File: src/rtl/cam_pkg.sv
// Shared types and constants for the camera-bus transmitter.
// Holds the FSM state type, byte ordering, RGB565 field widths and the
// built-in test-pattern generator.
package cam_pkg;

  typedef enum logic [2:0] {
    ST_IDLE,
    ST_VSYNC,
    ST_VBACK,
    ST_ACTIVE,
    ST_VFRONT
  } cam_state_t;

  localparam logic BYTE_HI_FIRST = 1'b1;

  localparam int unsigned R_W     = 5;
  localparam int unsigned G_W     = 6;
  localparam int unsigned B_W     = 5;
  localparam int unsigned PIX_W   = R_W + G_W + B_W;
  localparam int unsigned COORD_W = 10;
  localparam int unsigned DATA_W  = 8;

  // Test pattern: red from the line index, green and blue from the column.
  function automatic logic [PIX_W-1:0] test_pixel(input logic [COORD_W-1:0] x,
                                                  input logic [COORD_W-1:0] y);
    return {y[R_W-1:0], x[G_W-1:0], x[B_W-1:0]};
  endfunction

endpackage

File: src/rtl/cam_stream_tx_if.sv
// Pixel-source fetch bus plus camera parallel bus of the transmitter.
// master: the transmitter (drives fetch requests and camera outputs).
// slave : the pixel source / capture side.
interface cam_stream_tx_if;
  import cam_pkg::*;

  logic                 pix_rd;
  logic [COORD_W-1:0]   pix_x;
  logic [COORD_W-1:0]   pix_y;
  logic [PIX_W-1:0]     pix_data;
  logic                 pclk;
  logic                 vsync;
  logic                 href;
  logic [DATA_W-1:0]    data;
  logic                 frame_start;
  logic                 frame_done;

  modport master (
    output pix_rd, pix_x, pix_y, pclk, vsync, href, data, frame_start, frame_done,
    input  pix_data
  );

  modport slave (
    input  pix_rd, pix_x, pix_y, pclk, vsync, href, data, frame_start, frame_done,
    output pix_data
  );

endinterface

File: src/rtl/cam_pclk_div.sv
// Pixel clock divider: pclk toggles every PCLK_DIV clk cycles.
// Ports: clk, rst_n in; pclk (registered), rise_c / fall_c (combinational
// strobes, high on the clk cycle whose edge makes pclk rise / fall).
module cam_pclk_div #(
  parameter int unsigned PCLK_DIV = 2
) (
  input  logic clk,
  input  logic rst_n,
  output logic pclk,
  output logic rise_c,
  output logic fall_c
);

  localparam int unsigned CNT_W = (PCLK_DIV > 1) ? $clog2(PCLK_DIV) : 1;

  logic [CNT_W-1:0] cnt;
  logic             tc_c;

  assign tc_c   = (cnt == CNT_W'(PCLK_DIV - 1));
  assign rise_c = tc_c & ~pclk;
  assign fall_c = tc_c &  pclk;

  // Free-running half-period counter.
  always_ff @(posedge clk or negedge rst_n) begin
    if (!rst_n) begin
      cnt  <= '0;
      pclk <= 1'b0;
    end else if (tc_c) begin
      cnt  <= '0;
      pclk <= ~pclk;
    end else begin
      cnt  <= cnt + CNT_W'(1);
    end
  end

endmodule

File: src/rtl/cam_stream_tx.sv
// Camera-side transmitter: sensor-style frame timing, RGB565 pixels sent
// as two bytes (high first) on an 8-bit bus, pixels from an external
// one-cycle-latency source or an internal test pattern.
// Ports: clk, rst_n, enable (frame request), pattern_sel (pixel source),
// bus (master side: fetch strobe/coords/data, pclk/vsync/href/data,
// frame_start/frame_done pulses).
module cam_stream_tx
  import cam_pkg::*;
#(
  parameter int unsigned H_ACTIVE    = 640,
  parameter int unsigned V_ACTIVE    = 480,
  parameter int unsigned H_BLANK     = 144,
  parameter int unsigned VSYNC_LINES = 3,
  parameter int unsigned V_BACK      = 17,
  parameter int unsigned V_FRONT     = 10,
  parameter int unsigned PCLK_DIV    = 2
) (
  input  logic           clk,
  input  logic           rst_n,
  input  logic           enable,
  input  logic           pattern_sel,
  cam_stream_tx_if.master bus
);

  localparam int unsigned LINE_LEN    = 2 * H_ACTIVE + H_BLANK;
  localparam int unsigned TOTAL_LINES = VSYNC_LINES + V_BACK + V_ACTIVE + V_FRONT;
  localparam int unsigned ACT_START   = VSYNC_LINES + V_BACK;
  localparam int unsigned ACT_END     = ACT_START + V_ACTIVE;
  localparam int unsigned BYTE_W      = (LINE_LEN > 1) ? $clog2(LINE_LEN) : 1;
  localparam int unsigned LINE_W      = (TOTAL_LINES > 1) ? $clog2(TOTAL_LINES) : 1;

  cam_state_t          state, state_nxt;
  logic [LINE_W-1:0]   line_cnt, line_nxt;
  logic [BYTE_W-1:0]   byte_cnt, byte_nxt;
  logic                href_nxt, fetch_c, frame_end_c;
  logic [DATA_W-1:0]   data_nxt;

  logic                pclk, rise_c, fall_c;
  logic                vsync, href, pix_rd, frame_start, frame_done, pat_q;
  logic [DATA_W-1:0]   data;
  logic [COORD_W-1:0]  pix_x, pix_y;
  logic [PIX_W-1:0]    pix_q;

  cam_pclk_div #(.PCLK_DIV(PCLK_DIV)) u_div (
    .clk    (clk),
    .rst_n  (rst_n),
    .pclk   (pclk),
    .rise_c (rise_c),
    .fall_c (fall_c)
  );

  // Position and state for the pclk period that the next fall starts.
  // Evaluated at the preceding rise too, which is when the fetch is issued.
  always_comb begin
    state_nxt   = state;
    line_nxt    = line_cnt;
    byte_nxt    = byte_cnt;
    frame_end_c = 1'b0;
    if (state == ST_IDLE) begin
      line_nxt = '0;
      byte_nxt = '0;
      if (enable) state_nxt = ST_VSYNC;
    end else if (byte_cnt == BYTE_W'(LINE_LEN - 1)) begin
      byte_nxt = '0;
      if (line_cnt == LINE_W'(TOTAL_LINES - 1)) begin
        // The fall ending the frame restarts straight into vsync when enabled.
        frame_end_c = 1'b1;
        line_nxt    = '0;
        state_nxt   = enable ? ST_VSYNC : ST_IDLE;
      end else begin
        line_nxt = line_cnt + LINE_W'(1);
        case (state)
          ST_VSYNC:  if (line_nxt == LINE_W'(VSYNC_LINES)) state_nxt = ST_VBACK;
          ST_VBACK:  if (line_nxt == LINE_W'(ACT_START))   state_nxt = ST_ACTIVE;
          ST_ACTIVE: if (line_nxt == LINE_W'(ACT_END))     state_nxt = ST_VFRONT;
          default:   state_nxt = state;
        endcase
      end
    end else begin
      byte_nxt = byte_cnt + BYTE_W'(1);
    end
    href_nxt = (state_nxt == ST_ACTIVE) && (byte_nxt < BYTE_W'(2 * H_ACTIVE));
    fetch_c  = href_nxt && (byte_nxt[0] == 1'b0);
    data_nxt = 8'h00;
    if (href_nxt) data_nxt = (byte_nxt[0] ^ BYTE_HI_FIRST) ? pix_q[15:8] : pix_q[7:0];
  end

  // State, counters, fetch and serialiser; camera outputs move on pclk falls.
  always_ff @(posedge clk or negedge rst_n) begin
    if (!rst_n) begin
      state       <= ST_IDLE;
      line_cnt    <= '0;
      byte_cnt    <= '0;
      vsync       <= 1'b0;
      href        <= 1'b0;
      data        <= '0;
      pix_rd      <= 1'b0;
      pix_x       <= '0;
      pix_y       <= '0;
      pix_q       <= '0;
      pat_q       <= 1'b0;
      frame_start <= 1'b0;
      frame_done  <= 1'b0;
    end else begin
      pix_rd      <= 1'b0;
      frame_start <= 1'b0;
      frame_done  <= 1'b0;
      if (pix_rd) pix_q <= pat_q ? test_pixel(pix_x, pix_y) : bus.pix_data;
      if (rise_c && fetch_c) begin
        pix_rd <= 1'b1;
        pix_x  <= COORD_W'(byte_nxt >> 1);
        pix_y  <= COORD_W'(line_nxt - LINE_W'(ACT_START));
      end
      if (fall_c) begin
        state      <= state_nxt;
        line_cnt   <= line_nxt;
        byte_cnt   <= byte_nxt;
        vsync      <= (state_nxt == ST_VSYNC);
        href       <= href_nxt;
        data       <= data_nxt;
        frame_done <= frame_end_c;
        if (state_nxt == ST_VSYNC && (state == ST_IDLE || frame_end_c)) begin
          frame_start <= 1'b1;
          pat_q       <= pattern_sel;
        end
      end
    end
  end

  assign bus.pclk        = pclk;
  assign bus.vsync       = vsync;
  assign bus.href        = href;
  assign bus.data        = data;
  assign bus.pix_rd      = pix_rd;
  assign bus.pix_x       = pix_x;
  assign bus.pix_y       = pix_y;
  assign bus.frame_start = frame_start;
  assign bus.frame_done  = frame_done;

endmodule

File: src/flat_wrapper.sv
// flat-port wrapper written by rule: the top's interface ports become plain ports
module cam_stream_tx_flat import cam_pkg::*;
#(
  parameter int unsigned H_ACTIVE    = 640,
  parameter int unsigned V_ACTIVE    = 480,
  parameter int unsigned H_BLANK     = 144,
  parameter int unsigned VSYNC_LINES = 3,
  parameter int unsigned V_BACK      = 17,
  parameter int unsigned V_FRONT     = 10,
  parameter int unsigned PCLK_DIV    = 2
)
  (clk, rst_n, enable, pattern_sel, bus_pix_rd, bus_pix_x, bus_pix_y, bus_pclk, bus_vsync, bus_href, bus_data, bus_frame_start, bus_frame_done, bus_pix_data);
  cam_stream_tx_if bus_i ();
  input  logic clk;
  input  logic rst_n;
  input  logic enable;
  input  logic pattern_sel;
  output wire logic [$bits(bus_i.pix_rd)-1:0] bus_pix_rd;
  output wire logic [$bits(bus_i.pix_x)-1:0] bus_pix_x;
  output wire logic [$bits(bus_i.pix_y)-1:0] bus_pix_y;
  output wire logic [$bits(bus_i.pclk)-1:0] bus_pclk;
  output wire logic [$bits(bus_i.vsync)-1:0] bus_vsync;
  output wire logic [$bits(bus_i.href)-1:0] bus_href;
  output wire logic [$bits(bus_i.data)-1:0] bus_data;
  output wire logic [$bits(bus_i.frame_start)-1:0] bus_frame_start;
  output wire logic [$bits(bus_i.frame_done)-1:0] bus_frame_done;
  input wire logic [$bits(bus_i.pix_data)-1:0] bus_pix_data;
  assign bus_pix_rd = bus_i.pix_rd;
  assign bus_pix_x = bus_i.pix_x;
  assign bus_pix_y = bus_i.pix_y;
  assign bus_pclk = bus_i.pclk;
  assign bus_vsync = bus_i.vsync;
  assign bus_href = bus_i.href;
  assign bus_data = bus_i.data;
  assign bus_frame_start = bus_i.frame_start;
  assign bus_frame_done = bus_i.frame_done;
  assign bus_i.pix_data = bus_pix_data;
  cam_stream_tx #(.H_ACTIVE(H_ACTIVE), .V_ACTIVE(V_ACTIVE), .H_BLANK(H_BLANK), .VSYNC_LINES(VSYNC_LINES), .V_BACK(V_BACK), .V_FRONT(V_FRONT), .PCLK_DIV(PCLK_DIV)) u_core (.clk(clk), .rst_n(rst_n), .enable(enable), .pattern_sel(pattern_sel), .bus(bus_i));
endmodule
File: config.mk
export PLATFORM = asap7
export DESIGN_NAME = cam_stream_tx_flat
export DESIGN_NICKNAME = d
export VERILOG_FILES = /design/src/rtl/cam_pkg.sv /design/src/rtl/cam_stream_tx_if.sv /design/src/rtl/cam_pclk_div.sv /design/src/rtl/cam_stream_tx.sv /design/src/flat_wrapper.sv
export SDC_FILE = /design/constraint.sdc
export NUM_CORES = 1
export LEC_CHECK = 0
export ABC_AREA = 1
export BUFFER_PORTS_ARGS = -buffer_cell BUFx4_ASAP7_75t_R
export CORE_AREA = 3 3 19.7 19.9
export CORNER = BC
export CTS_CLUSTER_SIZE = 14
export DETAILED_ROUTE_END_ITERATION = 7
export DIE_AREA = 0 0 22.7 22.9
export SLEW_MARGIN = 20
export SYNTH_ARGS = -nofsm -noshare
export SYNTH_HDL_FRONTEND = slang
export SYNTH_SLANG_ARGS = --single-unit
File: constraint.sdc
# times in ps, capacitances in fF
create_clock -name clk -period 380 [get_ports clk]
set_input_delay 38 -clock clk [delete_from_list [all_inputs] [get_ports clk]]
set_output_delay 38 -clock clk [all_outputs]
set_load 1 [all_outputs]
# Yosys cells after proc, flatten, opt, wreduce, memory -nomap -nowiden
# Index checks and enable logic that the tools add are counted.
[totals] regBits=75 in_bits=20 wordCells=66 out_inout_bits=34
[op_classes] reduce_logical=7 n_mux=25 n_addsub=4 bitwise_logic=4 magnitude_cmp=1 n_eq_ne=10
[ops] cell="$mux W9" count=3
[ops] cell="$mux W11" count=2
[ops] cell="$mux W3" count=7
[ops] cell="$eq A9 B9 Y1 const B" count=2
[ops] cell="$mux W16" count=1
[ops] cell="$mux W8" count=2
[ops] cell="$add A11 B1 Y11 const B" count=1
[ops] cell="$eq A11 B11 Y1 const B" count=1
[ops] cell="$lt A11 B11 Y1 const B" count=1
[ops] cell="$sub A9 B5 Y10 const B" count=1
[ops] cell="$add A9 B1 Y9 const B" count=1
[ops] cell="$eq A3 B2 Y1 const B" count=3
[ops] cell="$eq A9 B2 Y1 const B" count=1
[ops] cell="$eq A9 B5 Y1 const B" count=1
[ops] cell="$mux W1" count=9
[ops] cell="$pmux W3 S3" count=1
[ops] cell="$eq A3 B1 Y1 const B" count=2
[ops] cell="$logic_and A1 B1 Y1" count=4
[ops] cell="$logic_not A3 Y1" count=1
[ops] cell="$and A1 B1 Y1" count=2
[ops] cell="$not A1 Y1" count=2
[ops] cell="$reduce_and A2 Y1" count=1
[ops] cell="$add A1 B1 Y1 const B" count=1
[ops] cell="$logic_or A1 B1 Y1" count=1

# Logic depth before layout (Yosys ltp)
# Gate-level depths: netlist of run 1.
[depth] ltp_word=12 ltp_mapped=17 depth_no_buf=15

# Modules after synthesis
# A second synthesis of run 1 with hierarchy kept.
[hier_totals] cells_unflattened=517 area_unflattened_um2=72.842
[by_module_without_submodules] module="cam_stream_tx" seq_area_each_um2=27.673 n_inst=1 area_each_um2=71.559 cells_per_inst=510
[by_module_without_submodules] module="cam_pclk_div" seq_area_each_um2=0.758 n_inst=1 area_each_um2=1.283 cells_per_inst=7

# Least setup slack after synthesis of run 1
# OpenSTA, ideal clock, no wires.
[synth_timing] kind="register to register" startpoint="register u_core.line_cnt[0]" endpoint="register u_core.pix_x[7], in the netlist u_core.bus.pix_x[7]" synth_period_minus_slack_ps=283.8 setup_time_ps=14.9 slack_ps=96.2 arrival_ps=268.8 n_path_buf=1 path_stages_with_launch=15 required_time_ps=365.1 cell_sequence="DFFASRHQNx1 NOR2x2 NAND2x2 NOR2x2 XOR2x2 NOR2x1 NAND2x1 OAI21x1 AND2x4 INVx2 OAI21x1 NOR2x2 BUFx6f AOI21x1 NOR2x2"
[synth_between] elab_chain_cells=11 word_cells_on_any_way=16 classes_between="1 x add/sub; 5 x eq/ne; 7 x mux; 3 x reduce/logical"
[synth_lines] element="start, declared" line="cam_stream_tx.sv:33" rtl="logic [LINE_W-1:0] line_cnt, line_nxt;"
[synth_lines] element="start signal, assigned" line="cam_stream_tx.sv:116" rtl="line_cnt <= line_nxt;"
[synth_lines] element="$add A9 B1 Y9" line="cam_stream_tx.sv:71" rtl="line_nxt = line_cnt + LINE_W'(1);"
[synth_lines] element="$eq A9 B9 Y1 (tied with other cells)" line="cam_stream_tx.sv:75" rtl="ST_ACTIVE: if (line_nxt == LINE_W'(ACT_END)) state_nxt = ST_VFRONT;"
[synth_lines] element="$mux W3, on equally long branches" line="cam_stream_tx.sv:75, cam_stream_tx.sv:73, cam_stream_tx.sv:74"
[synth_lines] element="$pmux W3 S3" line="cam_stream_tx.sv:72" rtl="case (state)"
[synth_lines] element="$mux W3 *" line="cam_stream_tx.sv:65" rtl="if (line_cnt == LINE_W'(TOTAL_LINES - 1)) begin"
[synth_lines] element="$mux W3 *" line="cam_stream_tx.sv:63" rtl="end else if (byte_cnt == BYTE_W'(LINE_LEN - 1)) begin"
[synth_lines] element="$mux W3 *" line="cam_stream_tx.sv:59" rtl="if (state == ST_IDLE) begin"
[synth_lines] element="$eq A3 B2 Y1 *" line="cam_stream_tx.sv:82" rtl="href_nxt = (state_nxt == ST_ACTIVE) && (byte_nxt < BYTE_W'(2 * H_ACTIVE));"
[synth_lines] element="$logic_and A1 B1 Y1 *" line="cam_stream_tx.sv:82"
[synth_lines] element="$logic_and A1 B1 Y1 *" line="cam_stream_tx.sv:83" rtl="fetch_c = href_nxt && (byte_nxt[0] == 1'b0);"
[synth_lines] element="$logic_and A1 B1 Y1 *" line="cam_stream_tx.sv:109" rtl="if (rise_c && fetch_c) begin"
[synth_lines] element="end signal, assigned" line="cam_stream_tx.sv:111" rtl="pix_x <= COORD_W'(byte_nxt >> 1);"
[synth_lines] element="end, declared" line="cam_stream_tx.sv:41" rtl="logic [COORD_W-1:0] pix_x, pix_y;"
# Mark *: on every way between the ends. The rest lies on a longest branch, timed or not.
# A chain may end at the register's enable or synchronous reset.

# Final worst setup path of run 1
[layout_timing] startpoint="register u_core.line_cnt[1]" endpoint="register u_core.pix_y[6], in the netlist u_core.bus.pix_y[6]"
[layout_between] elab_chain_cells=11 word_cells_on_any_way=20 classes_between="2 x add/sub; 5 x eq/ne; 10 x mux; 3 x reduce/logical"
[layout_lines] element="$add A9 B1 Y9" line="cam_stream_tx.sv:71"
[layout_lines] element="$eq A9 B9 Y1 (tied with other cells)" line="cam_stream_tx.sv:75"
[layout_lines] element="$mux W3, on equally long branches" line="cam_stream_tx.sv:75, cam_stream_tx.sv:73, cam_stream_tx.sv:74"
[layout_lines] element="$pmux W3 S3" line="cam_stream_tx.sv:72"
[layout_lines] element="$mux W3" line="cam_stream_tx.sv:65"
[layout_lines] element="$mux W3" line="cam_stream_tx.sv:63"
[layout_lines] element="$mux W3" line="cam_stream_tx.sv:59"
[layout_lines] element="$eq A3 B2 Y1" line="cam_stream_tx.sv:82"
[layout_lines] element="$logic_and A1 B1 Y1" line="cam_stream_tx.sv:82"
[layout_lines] element="$logic_and A1 B1 Y1" line="cam_stream_tx.sv:83"
[layout_lines] element="$logic_and A1 B1 Y1" line="cam_stream_tx.sv:109"
[layout_lines] element="end signal, assigned" line="cam_stream_tx.sv:112" rtl="pix_y <= COORD_W'(line_nxt - LINE_W'(ACT_START));"
[layout_lines] element="end, declared" line="cam_stream_tx.sv:41"
# Several ways; a longest one is shown, not always the timed one.

==> results of run 1 <==
-- per-stage QoR --
step,hold WS [ps],instance area [sq um]
final,4.38,85.9
after global routing,3.17,85.9
after CTS,3.72,85.9
after detailed placement,39.0,84.2
after global placement,38.7,84.2
after floorplan,21.1,77.4
-- registers in the layout, summed over array words and instances (netlist names), 3 cells and up --
register	count
u_core.bus.data	8
u_core.bus.pix_x	10
u_core.pix_q	16
u_core.byte_cnt	11
u_core.state	3
u_core.line_cnt	9
u_core.bus.pix_y	10
-- cells in the mapped netlist, drive strengths merged --
cell type and n:
AND2 7, OA21 12, OAI22 2, NOR2 99
AOI21 46, NAND3 14, OAI21 22, DFFASRHQN 75
TIEHI 1, INV 84, AO22 2, XOR2 8
NOR3 3, AO21 35, OR4 1, AOI22 17
AND3 22, BUF 29, NAND2 61, AND4 1
OR2 4
-- kinds of logic after synthesis --
family | count (synthesis) | share of synthesized area [%]
compound gates | 136 | 20.6
xor+xnor | 8 | 1.73
buf+inv | 113 | 9.12
flops | 75 | 38.3
other cells | 1 | 0.0590
simple gates | 212 | 30.2
-- critical path, delay by kind of cell, from the launching register on --
family | cells | cell delay [ps]
and+or+nand+nor | 8 | 142
DFF | 1 | 66
buffers and inverters | 2 | 38
AOI/OAI and AO/OA | 3 | 37
xor gates and xnor gates | 1 | 36
-- area by class of cell --
class	count	area, sq um	area share (%)
Clock inverter	5	0.408	0.475
Inverter	84	3.91	4.55
Sequential cell	75	28.4	33.1
Tie cell	75	3.28	3.82
Clock buffer	11	1.33	1.54
Tap cell	122	3.56	4.14
Timing Repair Buffer	61	6.11	7.11
Multi-Input combinational cell	356	38.9	45.3
-- routing by layer --
layer / share of wire (%) / vias up / track usage, % / wire length, microns
M7: 0 / - / 0 / 0
M2: 44 / 2647 / 8.86 / 685
M3: 45 / 167 / 6.73 / 713
M6: 0 / 0 / 0 / 0
M1: - / 1881 / - / -
M4: 8.5 / 32 / 1.45 / 133
M5: 2.5 / 0 / 1.07 / 40
-- path summary, 6_finish.rpt --
kind                                                 from                         endpoint  slack [ps]  cells after the start
max                        u_core.line_cnt[1]$_DFFE_PN0P_  u_core.bus.pix_y[6]$_DFFE_PN0P_          37                     14
min                                       bus_pix_data[3]      u_core.pix_q[3]$_DFFE_PN0P_           4                      3
max reg2reg                u_core.line_cnt[1]$_DFFE_PN0P_  u_core.bus.pix_y[6]$_DFFE_PN0P_          37                     14
min reg2reg                   u_core.bus.href$_DFFE_PN0P_      u_core.bus.href$_DFFE_PN0P_          39                      1
max in group asynchronous                           rst_n   u_core.line_cnt[4]$_DFFE_PN0P_         326                      1
min in group asynchronous                           rst_n      u_core.pix_q[3]$_DFFE_PN0P_           6                      1
-- where the power goes --
group,leakage [uW],internal (uW),total (uW),switching (uW)
sequential,0.00813,204,221,16.8
clock,0.00136,93.9,210,116
combinational,0.0380,40.0,117,77.0
==> results.cfg, run 1 <==
[run_status]
outcome = finished clean

[global_route]
gr-total-overflow = 0
vias_in_the_first_global_route = 4392
global_route_wire_length_before_repair_mm = 2.46
grt_max_degree = 76
grtUsageTotal_pct = 3.70

[die]
fp.dieArea_sq_um = 520
num_rows = 61
pin_count = 54
core-area_sq_um = 274
die_y_microns = 22.9
die-width_microns = 22.7
start_util_pct = 27.1

[routing]
detail_route.drc_violations = 0
drt-pass1-iter-count = 4
detailroute.via_count = 4727
antenna_violating_nets_post_route = 0
via_per_inst = 5.99
initialDrtViolationCount = 100
post_drt_wl_per_cell_microns = 1.99
routed_wirelength_mm = 1.57

[critical_path]
critical_path_arrival_ps = 378
critPathKind = reg2reg
cp_data_required_time_ps = 415
worstPathCellList = NOR2x2, NAND2x2, NOR2x2, XOR2x2, NOR2x1, NAND2x1, OAI21x1, AND2x4, INVx2, OAI21x1, NOR2x2, BUFx3, AOI21x1, NOR2x2
endpoint_kind = register
critical_path_max_stage_delay_ps = 66
worst_path_most_repeated_cell = NOR2x2_ASAP7_75t_R
crit_slowest_cell = DFFASRHQNx1_ASAP7_75t_R
critical_path.max_fanout = 14
cp-start-kind = register

[sta]
period_minus_slack_ps = 343
finalMaxSlewViolations = 0
grt_setup_unrepaired = false
setup-tns-final_ps = 0
timing.final.setup_violations = 0
clock-skew-final_ps = 3.35
final_hold_viol_count = 0
finalCritPeriodShare_pct = 90.2
max_clock_freq_ghz = 2.92
max-slew-margin-rel_pct = 47.7
postLayoutSetupSlackWorst_ps = 37.1
max_slew.worst_pin.slew_ps = 167

[clocking]
clock_tree_from_tritoncts = built
cts.repair_timing.setup_buffer_count = 0
clock_path_buffers = 2
worst_skew_pair.late_latency_ps = 49
ctsRootBufferMaster = BUFx4_ASAP7_75t_R
clock_sinks = 75
cts.clk_slew.worst_paths_ps = 21
cts_htree_levels = 3
cts_repair_resize_count = 0
cts-buffers-inserted = 9
postCtsHoldBufs = 0

[job]
maxCapViolations = 0

[layout]
layout.nets = 682
final_cell_mix = DFFASRHQNx1_ASAP7_75t_R, TIEHIx1_ASAP7_75t_R, INVx1_ASAP7_75t_R, NOR2x1_ASAP7_75t_R, BUFx4_ASAP7_75t_R
fillers = 1291
final_cell_count_no_fill = 789
post-route-util_pct = 31.4
layout-area-overhead-vs-synth_pct = 15.9
insertedDiodeCount = 0
share_of_layout_cells_above_drive_strength_1_pct = 23.8

[place]
port-buffer-count = 53
dp_cells = 773
gp_congestion = 0.552
post-dp-hpwl_mm = 1.20
dpl_worst_slack_ps = 42.9

[hold_path]
worst_hold_path_type = in2reg

[synthesis]
synth.distinct_cells = 33
yosysWarningCount = 1
leading_post_synthesis_cells_by_cell_area = DFFASRHQNx1_ASAP7_75t_R, NOR2x1_ASAP7_75t_R, AOI21x1_ASAP7_75t_R
yosys.area.top_type_share_pct = 38.3
synth_area_per_cell_sq_um = 0.136
yosys_register_bits = 75
synth-seq-area-share_pct = 38.3
netlist.top_cell.by_area = DFFASRHQNx1_ASAP7_75t_R
synthesis.instances = 545
syn-cell-area_sq_um = 74.2

[power]
finalPower_uw = 548
power.static_leakage_uw = 0.0475
irDropWorstVdd_mv = 2.41
power-per-cell-area_nw_per_um2 = 6380
Power figures use the tool's default switching activity.
==> run 2: changes to the inputs <==
--- a/config.mk
+++ b/config.mk
@@ -7,11 +7,12 @@
 export LEC_CHECK = 0
 export ABC_AREA = 1
 export BUFFER_PORTS_ARGS = -buffer_cell BUFx4_ASAP7_75t_R
-export CORE_AREA = 3 3 19.7 19.9
+export CORE_AREA = 3 3 15.3 15.5
 export CORNER = BC
 export CTS_CLUSTER_SIZE = 14
 export DETAILED_ROUTE_END_ITERATION = 7
-export DIE_AREA = 0 0 22.7 22.9
+export DIE_AREA = 0 0 18.3 18.5
+export PLACE_DENSITY = 0.7
 export SLEW_MARGIN = 20
 export SYNTH_ARGS = -nofsm -noshare
 export SYNTH_HDL_FRONTEND = slang
==> run 2 against run 1 <==
Critical path depth unchanged; cell count down 4.1%; global-route usage up 1.6 points; non-clock buffer count unchanged; register-to-register slack better by 2 ps; critical path type unchanged; combinational power about the same.
==> results.cfg, run 2 (synthesized netlist as in run 1, its figures left out) <==
[global_route]
grt_max_degree = 76
grtUsageTotal_pct = 5.32
gr-total-overflow = 0
vias_in_the_first_global_route = 4384
global_route_wire_length_before_repair_mm = 2.33

[place]
gp_congestion = 0.565
post-dp-hpwl_mm = 1.12
port-buffer-count = 53

[critical_path]
cp_data_required_time_ps = 415
critical_path.max_fanout = 12
endpoint_kind = register
cp-start-kind = register
worstPathCellList = NOR2x2, NAND2x2, NOR2x2, XOR2x2, NOR2x1, NAND2x1, OAI21x1, AND2x4, INVx2, OAI21x1, NOR2x2, BUFx6f, AOI21x1, NOR2x2
worst_path_most_repeated_cell = NOR2x2_ASAP7_75t_R
critical_path_max_stage_delay_ps = 67
crit_slowest_cell = DFFASRHQNx1_ASAP7_75t_R
critical_path_arrival_ps = 377
critPathKind = reg2reg

[routing]
wire_length_on_m3_microns = 698
post_drt_wl_per_cell_microns = 1.94
initialDrtViolationCount = 114
via_per_inst = 6.42
drt-pass1-iter-count = 4
antenna_violating_nets_post_route = 0
route.top_layer_used = M5
detailroute.via_count = 4859
m4_wirelength_microns = 105
routed_wirelength_mm = 1.47
detail_route.drc_violations = 0
detail_route.wirelength.m2_microns = 613

[power]
power.static_leakage_uw = 0.0475
irDropWorstVdd_mv = 2.39
power-per-cell-area_nw_per_um2 = 6320
finalPower_uw = 539

[clocking]
cts.repair_timing.setup_buffer_count = 0
clock_sinks = 75
clock_path_buffers = 2
cts-buffers-inserted = 9
cts_htree_levels = 3
cts_repair_resize_count = 0
cts.clk_slew.worst_paths_ps = 22
postCtsHoldBufs = 0
ctsRootBufferMaster = BUFx4_ASAP7_75t_R
worst_skew_pair.late_latency_ps = 49
clock_tree_from_tritoncts = built

[sta]
max_slew.worst_pin.slew_ps = 171
setup-tns-final_ps = 0
grt_setup_unrepaired = false
clock-skew-final_ps = 3.54
max-slew-margin-rel_pct = 46.5
final.hold.worst_slack_ps = 0.768
final_hold_viol_count = 0
finalMaxSlewViolations = 0
max_clock_freq_ghz = 2.93
timing.final.setup_violations = 0
period_minus_slack_ps = 341
finalCritPeriodShare_pct = 89.8

[layout]
largest_reg_flops = 16
final_cell_mix = DFFASRHQNx1_ASAP7_75t_R, TIEHIx1_ASAP7_75t_R, INVx1_ASAP7_75t_R, NOR2x1_ASAP7_75t_R, BUFx4_ASAP7_75t_R
largestRegisters = u_core.pix_q x16, u_core.byte_cnt x11
layout.nets = 682
share_of_layout_cells_above_drive_strength_1_pct = 23.8
regMostFlops = u_core.pix_q
insertedDiodeCount = 0
layout-area-overhead-vs-synth_pct = 14.9

[die]
die-width_microns = 18.3
die_y_microns = 18.5
pin_count = 54
num_rows = 45
fp.dieArea_sq_um = 339
start_util_pct = 49.8
core-area_sq_um = 149

[job]
maxCapViolations = 0

[hold_path]
worst_hold_path_type = in2async

[run_status]
outcome = finished clean
-- run 2: changes by cell type in the layout (fill, tap and decap cells not counted), sizes merged --
| cell | before | now |
|---|---|---|
| CKINVDC | 0 | 1 |
| INV | 89 | 90 |
| BUF | 72 | 70 |
-- run 2: worst paths after layout --
kind / startpoint / cells after the start / to / slack, ps
worst max-delay path: u_core.line_cnt[1]$_DFFE_PN0P_ / 14 / u_core.bus.pix_y[6]$_DFFE_PN0P_ / 39
max in group asynchronous: rst_n / 1 / u_core.line_cnt[5]$_DFFE_PN0P_ / 327
worst min-delay path: rst_n / 1 / u_core.pix_q[9]$_DFFE_PN0P_ / 0.8
worst max register to register: u_core.line_cnt[1]$_DFFE_PN0P_ / 14 / u_core.bus.pix_y[6]$_DFFE_PN0P_ / 39
worst min register to register: u_core.bus.vsync$_DFFE_PN0P_ / 1 / u_core.bus.vsync$_DFFE_PN0P_ / 39
min in group clk: bus_pix_data[9] / 3 / u_core.pix_q[9]$_DFFE_PN0P_ / 4
-- run 2: critical path, delay by kind of cell (launching register included) --
kind	cells	cell delay, ps
flops	1	67
xor+xnor	1	36
simple gates	8	146
compound gates	3	35
buf+inv	2	31
-- run 2: cell type report --
class | count | area (sq um)
clock buffer | 9 | 0.919
inverter | 84 | 3.91
multi-input combinational | 356 | 38.9
tap | 90 | 2.62
fill | 783 | 63.8
sequential | 75 | 28.4
timing repair buffer | 61 | 6.17
clock inverter | 7 | 0.933
tie | 75 | 3.28
-- run 2: layer usage --
| metal | up-vias | GRT usage (%) |
|---|---|---|
| M1 | 1881 | - |
| M2 | 2731 | 12.6 |
| M3 | 203 | 9.97 |
| M4 | 44 | 1.51 |
| M5 | 0 | 1.79 |
| M6 | 0 | 0 |
| M7 | - | 0 |
-- run 2: power breakdown --
group	internal, uW	total (uW)	switching, uW
sequential	204	218	14.1
clock	71.9	201	129
combinational	39.8	119	79.0
-- run 2: metrics by stage --
step	cell area, sq um	setup slack [ps]	util, %	cells
after floorplan	77.4	96.2	-	619
after global placement	83.3	50.8	55.9	741
after detailed placement	83.3	48.6	55.9	741
after CTS	85.2	42.6	57.2	757
after global routing	85.2	27.0	57.2	757
final	85.2	38.9	57.2	757
==> run 3: changes to the inputs <==
--- a/config.mk
+++ b/config.mk
@@ -7,12 +7,12 @@
 export LEC_CHECK = 0
 export ABC_AREA = 1
 export BUFFER_PORTS_ARGS = -buffer_cell BUFx4_ASAP7_75t_R
-export CORE_AREA = 3 3 15.3 15.5
+export CORE_AREA = 3 3 20.4 20.6
 export CORNER = BC
 export CTS_CLUSTER_SIZE = 14
 export DETAILED_ROUTE_END_ITERATION = 7
-export DIE_AREA = 0 0 18.3 18.5
-export PLACE_DENSITY = 0.7
+export DIE_AREA = 0 0 23.4 23.6
+export GPL_ROUTABILITY_DRIVEN = 0
 export SLEW_MARGIN = 20
 export SYNTH_ARGS = -nofsm -noshare
 export SYNTH_HDL_FRONTEND = slang
==> run 3 against run 2 <==
Clock power hardly changed; global-route usage shrank 1.8 points; non-clock buffer count increased by 2; via count grew 0.37%; hold slack improved by 3.4 ps; first-iteration DRC count fell by 3.5%; cell count rose by 5.2%; cell area increased by 1.3%; critical path depth unchanged; die area grew 63%; fmax is 2.6% higher; largest cell class unchanged; largest power group unchanged.
==> results.cfg, run 3 (synthesized netlist as in run 1, its figures left out) <==
[die]
core-area_sq_um = 300
die-width_microns = 23.4
fp.dieArea_sq_um = 552
pin_count = 54
num_rows = 64
start_util_pct = 24.8
die_y_microns = 23.6

[clocking]
postCtsHoldBufs = 0
ctsRootBufferMaster = BUFx4_ASAP7_75t_R
cts.repair_timing.setup_buffer_count = 0
cts_repair_resize_count = 0
worst_skew_pair.late_latency_ps = 48
clock_sinks = 75
cts_htree_levels = 3
cts.clk_slew.worst_paths_ps = 20
clock_tree_from_tritoncts = built
cts-buffers-inserted = 9
clock_path_buffers = 2

[routing]
post_drt_wl_per_cell_microns = 1.99
initialDrtViolationCount = 110
via_per_inst = 6.13
routed_wirelength_mm = 1.58
detail_route.wirelength.m2_microns = 702
detailroute.via_count = 4877
m4_wirelength_microns = 106
detail_route.drc_violations = 0
drt-pass1-iter-count = 4
wire_length_on_m3_microns = 737
antenna_violating_nets_post_route = 0

[layout]
regMostFlops = u_core.pix_q
final_cell_count_no_fill = 796
layout.nets = 684
sequential_cell_area_sq_um = 28.4
layout-area-overhead-vs-synth_pct = 16.4
final_cell_mix = DFFASRHQNx1_ASAP7_75t_R, TIEHIx1_ASAP7_75t_R, INVx1_ASAP7_75t_R, NOR2x1_ASAP7_75t_R, BUFx4_ASAP7_75t_R
post-route-util_pct = 28.8
fillers = 1403
largestRegisters = u_core.pix_q x16, u_core.byte_cnt x11
multi_input_gate_area_sq_um = 38.9
insertedDiodeCount = 0
largest_reg_flops = 16
share_of_layout_cells_above_drive_strength_1_pct = 24.0

[sta]
grt_setup_unrepaired = false
finalMaxSlewViolations = 0
period_minus_slack_ps = 333
setup-tns-final_ps = 0
max_clock_freq_ghz = 3.01
final_hold_viol_count = 0
max_slew.worst_pin.slew_ps = 172
max-slew-margin-rel_pct = 46.4
finalCritPeriodShare_pct = 87.5
clock-skew-final_ps = 3.69
timing.final.setup_violations = 0

[critical_path]
critPathKind = reg2reg
cp-start-kind = register
critical_path.max_fanout = 15
critical_path_arrival_ps = 366
cp_data_required_time_ps = 413
endpoint_kind = register

[place]
dp_cells = 781
post-dp-hpwl_mm = 1.22
port-buffer-count = 53

[hold_path]
worst_hold_path_type = in2async

[job]
maxCapViolations = 0

[global_route]
vias_in_the_first_global_route = 4440
global_route_wire_length_before_repair_mm = 2.51
grtUsageTotal_pct = 3.56
grt_max_degree = 76
gr-total-overflow = 0

[power]
power.static_leakage_uw = 0.0480
power-per-cell-area_nw_per_um2 = 6230
irDropWorstVdd_mv = 2.04

[run_status]
outcome = finished clean
## run 3: cell count changes in the layout (fill, tap and decap cells not counted), sizes merged
cell,previous run,this run
CKINVDC,1,0
BUF,70,74
INV,90,88
## run 3: metrics by stage
step	area, sq um	hold WS [ps]	total power [uW]	worst slack, ps
2_1_floorplan	77.4	21.1	323	96.2
3_3_place_gp	84.7	38.6	344	57.4
3_5_place_dp	84.7	38.9	344	54.0
4_1_cts	86.3	4.03	543	50.6
5_1_grt	86.3	2.10	559	36.9
6_report	86.3	4.14	538	47.4
## run 3: layer usage
layer  GRT usage [%]  up-vias  part of all wire (%)
M4              1.01       33                   6.7
M3              6.68      197                    47
M7                 0        -                     0
M5             0.894        0                   2.2
M2              8.68     2762                    44
M6                 0        0                     0
M1                 -     1885                     -
## run 3: power by group
group	leakage, uW	internal [uW]	switching [uW]
Sequential	0.00813	205	15.6
Combinational	0.0386	40.1	77.0
Clock	0.00126	91.5	109
Total	0.0480	336	202
## run 3: critical path: stages, from the launching register on
cell                     delay, ps
DFFASRHQNx1_ASAP7_75t_R         66
NOR2x2_ASAP7_75t_R              28
NAND2x2_ASAP7_75t_R             22
NOR2x2_ASAP7_75t_R              11
XOR2x2_ASAP7_75t_R              36
NOR2x1_ASAP7_75t_R              18
NAND2x1_ASAP7_75t_R             12
OAI21x1_ASAP7_75t_R              9
AND2x4_ASAP7_75t_R              19
INVx2_ASAP7_75t_R                6
OAI21x1_ASAP7_75t_R             13
NOR2x2_ASAP7_75t_R              22
BUFx6f_ASAP7_75t_R              24
AOI21x1_ASAP7_75t_R             13
NOR2x2_ASAP7_75t_R               9
## run 3: path summary, 6_finish.rpt
| kind | startpoint | end | slack [ps] | cells after the start |
|---|---|---|---|---|
| max | u_core.line_cnt[1]$_DFFE_PN0P_ | u_core.bus.pix_y[2]$_DFFE_PN0P_ | 47 | 14 |
| min | rst_n | u_core.bus.data[0]$_DFFE_PN0P_ | 4 | 1 |
| max reg2reg | u_core.line_cnt[1]$_DFFE_PN0P_ | u_core.bus.pix_y[2]$_DFFE_PN0P_ | 47 | 14 |
| min reg2reg | u_core.bus.href$_DFFE_PN0P_ | u_core.bus.href$_DFFE_PN0P_ | 39 | 1 |
| max in group asynchronous | rst_n | u_core.line_cnt[4]$_DFFE_PN0P_ | 324 | 1 |
| min in group clk | bus_pix_data[8] | u_core.pix_q[8]$_DFFE_PN0P_ | 5 | 3 |
## run 3: area by class of cell
type | instances | share of cell area (%)
clock inverter | 4 | 0.338
tie | 75 | 3.80
inverter | 84 | 4.53
multi-input combinational | 356 | 45.1
tap | 128 | 4.33
clock buffer | 11 | 1.54
sequential | 75 | 33.0
timing repair buffer | 63 | 7.42
